--- src/rtl/play_pause_pkg.sv ---
// Shared types and constants for the play/pause controller.
package play_pause_pkg;

  typedef enum logic [1:0] {
    S_PAUSE    = 2'd0,
    S_GO_PLAY  = 2'd1,
    S_PLAY     = 2'd2,
    S_GO_PAUSE = 2'd3
  } state_t;

  localparam logic PLAY  = 1'b1;
  localparam logic PAUSE = 1'b0;

  function automatic logic saida_of(input state_t s);
    return (s == S_GO_PLAY || s == S_PLAY) ? PLAY : PAUSE;
  endfunction

endpackage

--- src/rtl/play_pause_fsm_btn_debounce.sv ---
// Button conditioner: 2-flop synchronizer followed by an optional stability counter.
// Counter enabled with `define PLAY_PAUSE_DEBOUNCE_EN; otherwise dout is the synchronizer output.
module btn_debounce #(
  parameter int unsigned DEBOUNCE_CYCLES = 16,
  parameter int unsigned CNT_W           = 5
) (
  input  logic clk,
  input  logic reset,
  input  logic din,
  output logic dout
);

  if (DEBOUNCE_CYCLES < 1 || (DEBOUNCE_CYCLES >> CNT_W) != 0) begin : g_bad_params
    $error("btn_debounce: DEBOUNCE_CYCLES must be >=1 and fit in CNT_W bits");
  end

  logic sync1;
  logic sync2;

  always_ff @(posedge clk or posedge reset) begin
    if (reset) begin
      sync1 <= 1'b0;
      sync2 <= 1'b0;
    end else begin
      sync1 <= din;
      sync2 <= sync1;
    end
  end

`ifdef PLAY_PAUSE_DEBOUNCE_EN
  localparam logic [CNT_W-1:0] CNT_LAST = CNT_W'(DEBOUNCE_CYCLES - 1);

  logic [CNT_W-1:0] cnt;

  // Any return to the accepted level before the count completes restarts it.
  always_ff @(posedge clk or posedge reset) begin
    if (reset) begin
      cnt  <= '0;
      dout <= 1'b0;
    end else if (sync2 == dout) begin
      cnt <= '0;
    end else if (cnt == CNT_LAST) begin
      dout <= sync2;
      cnt  <= '0;
    end else begin
      cnt <= cnt + 1'b1;
    end
  end
`else
  assign dout = sync2;
`endif

endmodule

--- src/rtl/play_pause_fsm.sv ---
// Play/pause toggle: each complete debounced button press flips saida (1 = PLAY).
// Debouncer enabled with `define PLAY_PAUSE_DEBOUNCE_EN.
module play_pause_fsm
  import play_pause_pkg::*;
#(
  parameter int unsigned DEBOUNCE_CYCLES = 16,
  parameter int unsigned CNT_W           = 5
) (
  input  logic clk,
  input  logic reset,
  input  logic btn,
  output logic saida
);

`ifdef PLAY_PAUSE_DEBOUNCE_EN
  localparam int unsigned SETTLE = DEBOUNCE_CYCLES + 3;
`else
  localparam int unsigned SETTLE = 3;
`endif
  localparam int unsigned SET_W = CNT_W + 2;
  localparam logic [SET_W-1:0] SETTLE_VAL = SET_W'(SETTLE);

  logic             btn_db;
  logic             btn_db_q;
  logic             armed;
  logic             press;
  logic             settled;
  logic [SET_W-1:0] settle_cnt;
  state_t           state;
  state_t           state_next;

  btn_debounce #(
    .DEBOUNCE_CYCLES(DEBOUNCE_CYCLES),
    .CNT_W          (CNT_W)
  ) u_debounce (
    .clk  (clk),
    .reset(reset),
    .din  (btn),
    .dout (btn_db)
  );

  // The reset-cleared input pipeline reads as "released" until it has flushed,
  // so arming waits until btn_db reflects the real button level.
  assign settled = (settle_cnt == SETTLE_VAL);

  always_ff @(posedge clk or posedge reset) begin
    if (reset) begin
      settle_cnt <= '0;
      armed      <= 1'b0;
      btn_db_q   <= 1'b0;
    end else begin
      if (!settled) settle_cnt <= settle_cnt + 1'b1;
      if (settled && !btn_db) armed <= 1'b1;
      btn_db_q <= btn_db;
    end
  end

  assign press = armed && btn_db && !btn_db_q;

  always_comb begin
    state_next = state;
    unique case (state)
      S_PAUSE:    if (press)   state_next = S_GO_PLAY;
      S_GO_PLAY:  if (!btn_db) state_next = S_PLAY;
      S_PLAY:     if (press)   state_next = S_GO_PAUSE;
      S_GO_PAUSE: if (!btn_db) state_next = S_PAUSE;
      default:                 state_next = S_PAUSE;
    endcase
  end

  always_ff @(posedge clk or posedge reset) begin
    if (reset) begin
      state <= S_PAUSE;
      saida <= PAUSE;
    end else begin
      state <= state_next;
      saida <= saida_of(state_next);
    end
  end

endmodule

--- config.mk ---
export PLATFORM = asap7
export DESIGN_NAME = play_pause_fsm
export DESIGN_NICKNAME = d
export VERILOG_FILES = /design/src/rtl/play_pause_pkg.sv /design/src/rtl/play_pause_fsm_btn_debounce.sv /design/src/rtl/play_pause_fsm.sv
export SDC_FILE = /design/constraint.sdc
export NUM_CORES = 1
export LEC_CHECK = 0
export BUFFER_PORTS_ARGS = -buffer_cell BUFx2_ASAP7_75t_R
export CAP_MARGIN = 40
export CORE_MARGIN = 1
export CORE_UTILIZATION = 45
export CORNER = BC
export CTS_BUF_LIST = BUFx4_ASAP7_75t_R BUFx8_ASAP7_75t_R BUFx16f_ASAP7_75t_R
export DETAILED_ROUTE_END_ITERATION = 12
export PLACE_DENSITY = 0.73
export SYNTH_ARGS = -nofsm -noshare
export SYNTH_HDL_FRONTEND = slang
export SYNTH_SLANG_ARGS = --single-unit
--- constraint.sdc ---
# times in ps, capacitances in fF
create_clock -name clk -period 390 [get_ports clk]
set_input_delay 39 -clock clk [delete_from_list [all_inputs] [get_ports clk]]
set_output_delay 39 -clock clk [all_outputs]
set_load 2 [all_outputs]
==> out/results.tsv, run 1 <==
stage	metric	value	unit
run_status	status	finished, final reports clean	
clock_tree	TritonCTS clock tree	built	
clock_tree	# Post-CTS Setup Buffers	0	
clock_tree	H-tree levels	1	
route	WL per Instance	1.00	µm
worst_setup_path	critical path's slowest cell	DFFASRHQNx1	
worst_setup_path	R2R Setup Slk	235	ps
route	first-pass iteration count of the detailed router	2	
sta	worst slew pin tran	83.8	ps
logic_synthesis	count leader, synth	DFFASRHQNx1	
finish	Final Net Count	69	
die	num rows	15	
worst_setup_path	element type at the critical path start	flop	
clock_tree	CTS clk-pin slew, worst paths	12	ps
finish	Area Overhead vs Synth	24.5	%
placed_design	worst slack, placed	236	ps
logic_synthesis	adder-cell share of the synthesized area	0	%
logic_synthesis	cells after synthesis	44	
power_and_ir_drop	Leakage	4.23	nW
clock_tree	Worst-Skew Late Latency	36	ps
placed_design	number of buffers added on ports	3	
sta	Slew Viols, Final	0	
placed_design	Cell Area, Placed	10.0	µm²
route	number of vias per cell	4.55	
global_route	Global Route Usage Sum	3.46	%
finish	cell area after layout	10.4	µm²
die	initial core utilization	48.3	%
sta	Tcrit/Tclk final	39.8	%
logic_synthesis	synthesized area per cell	0.190	µm²
sta	Worst Clk Skew	0.634	ps
finish	n_diodes	0	
logic_synthesis	top cell type's share of synthesized area	63.6	%
finish	Fillers	81	
worst_setup_path	Worst EP arrival	179	ps
sta	Final setup viols	0	
route	# DRC	0	
sta	Final min period	155	ps
clock_tree	clock buffer depth	2	
clock_tree	CTS buffer count	3	
logic_synthesis	Synth Warn #	1	
route	final WL	94	µm
sta	final worst slack	235	ps
job	max_cap viols	0	
worst_setup_path	cell family with most CP delay	simple AND/OR/NAND/NOR gates	
worst_hold_path	worst min path class	in2reg	
route	Routed Antenna Nets	0	
die	die footprint	39.7	µm²
sta	RSZ-0062 raised after global routing	false	
logic_synthesis	main combinational cell family by area after synthesis	simple AND/OR/NAND/NOR gates	
finish	layout cell share with drive strength beyond 1	26.6	%
clock_tree	post-cts hold buffer count	0	
logic_synthesis	ys async rst share	100	%
worst_setup_path	maximum fanout along the worst path	6	
logic_synthesis	simple-gate share of the synthesized area	14.2	%
logic_synthesis	Synth Flop Type	DFFASRHQNx1	
logic_synthesis	register area share after synthesis	63.6	%
logic_synthesis	XOR/XNOR Fraction of Synth Area	11.5	%
route	Initial DRC Count	6	
global_route	global-route wire length before repair	167	µm
clock_tree	clk sinks	14	
clock_tree	post_cts resized	0	
sta	Max Clock Freq	6440	MHz
worst_setup_path	CP Capture Type	flop	
logic_synthesis	Compound-Gate Fraction of Synth Area	7.52	%
die	Die W	6.30	µm
sta	TNS Setup	0	ps
logic_synthesis	synthesized cell area	8.34	µm²
route	Vias	428	
power_and_ir_drop	VDD IR max	2.59	mV
placed_design	Routability Congestion	0.478	
die	area of the core	17.3	µm²
worst_setup_path	required time of the worst setup path	414	ps
worst_setup_path	Setup CP Type	reg2reg	
power_and_ir_drop	PD cells	9690	nW/µm²
logic_synthesis	Synth cell types	16	
power_and_ir_drop	Pwr Total	101	µW
sta	Slew headroom	73.8	%
die	Ports	4	
die	Die Y	6.30	µm
logic_synthesis	Synth area leaders	DFFASRHQNx1 (64%), XOR2x2 (7.7%), NOR2x1 (4.2%), XNOR2x2 (3.8%), NAND2x1 (3.1%)	
worst_setup_path	cells along the critical path	OR4x1, OR3x1, XOR2x2	
worst_setup_path	CP max stage delay	56	ps
global_route	largest net degree at the start of global routing	15	
clock_tree	root buf cell	BUFx4	
worst_setup_path	WP buf/inv	0	
global_route	vias in the first global route	391	
logic_synthesis	cell taking the most area after synthesis	DFFASRHQNx1	
placed_design	post-DP HPWL	70.9	µm
global_route	total congestion overflow	0	
logic_synthesis	top cells by count, synth	DFFASRHQNx1 (14), INVx1 (5), NOR2x1 (4), XOR2x2 (4), NAND2x1 (3)	
logic_synthesis	number of synthesized register bits	14	
sta	Final Hold Vio Count	0	
[registers in the layout, indices dropped and copies added (netlist names)]
signal / cells
armed: 1
btn_db_q: 1
saida: 1
settle_cnt: 7
state: 2
u_debounce.dout: 1
u_debounce.sync1: 1
[power by group]
group,total (mW),internal [mW],leakage [nW],switching (mW)
Clock,0.0343,0.0184,0.228,0.0158
Combinational,0.0161,0.00942,2.41,0.00668
Sequential,0.0502,0.0473,1.60,0.00291
Total,0.101,0.0752,4.23,0.0254
[worst reg2reg max path, stage delays in order, from the launching register on]
cell         delay (ps)
DFFASRHQNx1          56
OR4x1                39
OR3x1                24
XOR2x2               24
[path summary, 6_finish.rpt]
path,start,cells past startpoint,end
setup / recovery,settle_cnt[0],3,settle_cnt[6]
hold / removal,btn,2,u_debounce.sync1
setup reg to reg,settle_cnt[0],3,settle_cnt[6]
hold reg to reg,u_debounce.sync1,1,u_debounce.dout
max in group asynchronous,reset,2,settle_cnt[4]
min in group asynchronous,reset,2,armed
[through the flow]
step | cells | util (%) | hold slack, ps
floorplan | 57 | - | 29.0
global placement | 90 | 57.9 | 31.4
detailed placement | 90 | 57.9 | 31.7
CTS | 93 | 59.7 | 1.00
global route | 94 | 60.1 | 12.0
finish | 94 | 60.1 | 12.4
[cells by family after synthesis]
family | count (synthesis)
AOI/OAI and AO/OA | 5
and+or+nand+nor | 13
buffers and inverters | 5
xor gates and xnor gates | 6
DFF | 14
other | 1
[layout by cell type, fill, tap and decap left out]
cell type,instances
AND3x1,1
AND5x1,1
AO21x1,1
BUFx2,4
BUFx4,3
DFFASRHQNx1,14
INVx1,5
NAND2x1,3
NOR2x1,4
OA21x2,2
OA31x2,1
OAI21x1,1
OR2x2,1
OR3x1,2
OR4x1,1
TIEHIx1,14
XNOR2x2,2
XOR2x2,4
[area by class of cell]
| class | instances | area, µm² | share of cell area (%) |
|---|---|---|---|
| Clock buffer | 3 | 0.306 | 2.95 |
| Inverter | 5 | 0.219 | 2.11 |
| Multi-Input combinational cell | 24 | 2.77 | 26.7 |
| Sequential cell | 14 | 5.31 | 51.1 |
| Tap cell | 30 | 0.875 | 8.43 |
| Tie cell | 14 | 0.612 | 5.90 |
| Timing Repair Buffer | 4 | 0.292 | 2.81 |
[metal layers]
| metal | vias up | wire length (µm) | global-route usage [%] |
|---|---|---|---|
| M1 | 166 | - | - |
| M2 | 244 | 36 | 7.03 |
| M3 | 13 | 44 | 5.94 |
| M4 | 5 | 8 | 2.16 |
| M5 | 0 | 4 | 2.21 |
| M6 | 0 | 0 | 0 |
| M7 | - | 0 | 0 |
(Power assumes the default switching activity.)
==> run 2, diff against run 1 <==
--- a/config.mk
+++ b/config.mk
@@ -12,7 +12,7 @@
 export CORNER = BC
 export CTS_BUF_LIST = BUFx4_ASAP7_75t_R BUFx8_ASAP7_75t_R BUFx16f_ASAP7_75t_R
 export DETAILED_ROUTE_END_ITERATION = 12
-export PLACE_DENSITY = 0.73
+export PLACE_DENSITY = 0.75
 export SYNTH_ARGS = -nofsm -noshare
 export SYNTH_HDL_FRONTEND = slang
 export SYNTH_SLANG_ARGS = --single-unit
==> constraint.sdc (replaced) <==
# times in ps, capacitances in fF
create_clock -name clk -period 126 [get_ports clk]
set_input_delay 12.6 -clock clk [delete_from_list [all_inputs] [get_ports clk]]
set_output_delay 12.6 -clock clk [all_outputs]
set_load 2 [all_outputs]
==> out/results.tsv, run 2 (synthesis gave the netlist of run 1 again) <==
stage	metric	value	unit	change
worst_setup_path	cells along the critical path	OR4x1, OR3x1, XOR2x2		
global_route	global-route wire length before repair	174	µm	+4.2%
worst_setup_path	worst flop-to-flop path startpoint	settle_cnt[3]		
finish	max FFs per register	7		unchanged
worst_setup_path	maximum fanout along the worst path	2		-4
worst_setup_path	R2R Setup Slk	-8	ps	-243 ps
clock_tree	TritonCTS clock tree	built		
finish	Regs by FF count	settle_cnt x7, state x2		
worst_setup_path	element type at the critical path start	flop		
route	M4 WL post-DR	9	µm	+13%
placed_design	number of buffers added on ports	3		unchanged
finish	multi-input logic area	2.77	µm²	unchanged
clock_tree	H-tree levels	1		unchanged
route	first-pass iteration count of the detailed router	2		unchanged
worst_setup_path	R2R depth	3		unchanged
clock_tree	clk sinks	14		unchanged
global_route	Global Route Usage Sum	3.77	%	+0.31 points
clock_tree	CTS clk-pin slew, worst paths	13	ps	about the same
clock_tree	Worst-Skew Late Latency	37	ps	about the same
sta	Slew Viols, Final	0		unchanged
power_and_ir_drop	sequential power share	44.1	%	-5.8 points
finish	n_diodes	0		unchanged
sta	Final min period	134	ps	-21.3 ps
worst_setup_path	CP max stage delay	44	ps	-12 ps
route	Initial DRC Count	2		-4
sta	hold slack final	4.72	ps	-7.66 ps
finish	Area Overhead vs Synth	38.6	%	
sta	Tcrit/Tclk final	106	%	+67 points
route	final WL	105	µm	+12%
placed_design	worst slack, placed	-4.55	ps	-241 ps
sta	RSZ-0062 raised after global routing	true		
job	max_cap viols	0		unchanged
sta	Max Clock Freq	7460	MHz	+16%
sta	Worst Clk Skew	1.53	ps	+0.897 ps
power_and_ir_drop	clock share of power	41.2	%	+7.1 points
sta	Final setup viols	6		+6
finish	Layout Utilization	66.9	%	+6.8 points
global_route	largest net degree at the start of global routing	15		unchanged
route	Vias	478		+12%
die	area of the core	17.3	µm²	unchanged
clock_tree	clock buffer depth	2		unchanged
finish	Fillers	76		-6.2%
sta	Final Hold Vio Count	0		unchanged
finish	register area	5.31	µm²	unchanged
global_route	vias in the first global route	430		+10%
sta	Slew headroom	73.9	%	+0.11 points
worst_setup_path	crit path capture	settle_cnt[6]		
worst_setup_path	Worst EP arrival	158	ps	-21 ps
sta	TNS Setup	-22.8	ps	-22.8 ps
placed_design	Routability Congestion	0.492		+3.0%
route	WL M3	51	µm	+16%
power_and_ir_drop	Leakage	5.71	nW	+35%
power_and_ir_drop	PD cells	30500	nW/µm²	+210%
route	WL per Instance	0.981	µm	-1.9%
die	num rows	15		unchanged
worst_setup_path	CP Capture Type	flop		
power_and_ir_drop	VDD IR max	9.58	mV	+270%
placed_design	post-DP HPWL	75.7	µm	+6.8%
finish	most frequent cells in the layout	DFFASRHQNx1 (14), TIEHIx1 (14), BUFx3 (9)		
worst_setup_path	required time of the worst setup path	150	ps	-264 ps
die	Ports	4		unchanged
route	# DRC	0		unchanged
global_route	total congestion overflow	0		unchanged
finish	layout cell share with drive strength beyond 1	39.0	%	+12 points
route	number of vias per cell	4.47		-1.9%
power_and_ir_drop	Sw Pwr	83.1	µW	+230%
power_and_ir_drop	internal power	269	µW	+260%
die	die footprint	39.7	µm²	unchanged
run_status	status	finished with violations		
die	Die W	6.30	µm	unchanged
route	WL M2	41	µm	+14%
clock_tree	root buf cell	BUFx4		
die	Die Y	6.30	µm	unchanged
finish	Largest Register	settle_cnt		
finish	Final Net Count	81		+17%
worst_setup_path	FF-to-FF End	settle_cnt[6]		
sta	final worst slack	-7.98	ps	-243 ps
die	initial core utilization	48.3	%	unchanged
power_and_ir_drop	Pwr Total	352	µW	+250%
route	Routed Antenna Nets	0		unchanged
worst_hold_path	worst min path class	in2async		
run_status	failing checks	negative setup slack		
worst_setup_path	Setup CP Type	reg2reg		
worst_setup_path	critical path's slowest cell	DFFASRHQNx1		
sta	worst slew pin tran	83.4	ps	-0.343 ps
worst_setup_path	CP startpoint	settle_cnt[3]		
clock_tree	CTS buffer count	3		unchanged
power_and_ir_drop	Sw Share	23.6	%	-1.7 points
power_and_ir_drop	Gate power share	14.7	%	-1.3 points
run 2: changes by cell type in the layout (fill, tap and decap cells not counted), sizes merged:
cell and delta:
BUF +13
run 2: power by group through the flow:
stage	logic (mW)	clock network [mW]	registers [mW]
floorplan	0.0394	0	0.158
global placement	0.0489	0	0.158
detailed placement	0.0490	0	0.159
CTS	0.0519	0.146	0.156
global route	0.0533	0.152	0.156
finish	0.0517	0.145	0.156
run 2: worst min path at each step:
stage | from | to | slack [ps] | cells after the start
after floorplan | btn | u_debounce.sync1 | 3 | 0
after global placement | btn | u_debounce.sync1 | 14 | 1
after detailed placement | btn | u_debounce.sync1 | 14 | 1
after CTS | reset | settle_cnt[2] | 4 | 3
after global routing | reset | state[0] | 6 | 3
final | reset | u_debounce.dout | 5 | 3
run 2: layout make-up:
type / count / area share, %
Clock buffer: 4 / 4.16
Tap cell: 30 / 7.57
Sequential cell: 14 / 45.9
Timing Repair Buffer: 16 / 11.2
Multi-Input combinational cell: 24 / 24.0
Inverter: 5 / 1.89
Tie cell: 14 / 5.30
run 2: through the flow:
stage	std cells	instance area, µm²
floorplan	57	8.91
global placement	97	10.6
detailed placement	97	10.6
CTS	105	11.4
global route	107	11.6
finish	107	11.6
run 2: per-layer routing:
layer,track usage (%),up-vias,part of all wire (%)
M6,0,0,0
M4,2.99,5,8.6
M1,-,191,-
M2,6.84,265,39
M5,2.53,0,2.9
M3,6.57,17,49
M7,0,-,0
run 2: what timing repair did:
action,CTS,global route
endpoints found under the setup margin,5,8
pin swaps,3,4
endpoints found under the hold margin,15,0
setup buffers,0,2
resized for setup,0,0
hold buffers,4,0
run 2: critical path, delay by kind of cell, from the launching register on:
family	cells	cell delay, ps
XOR/XNOR	1	24
flip-flops	1	44
AND/OR/NAND/NOR	2	54
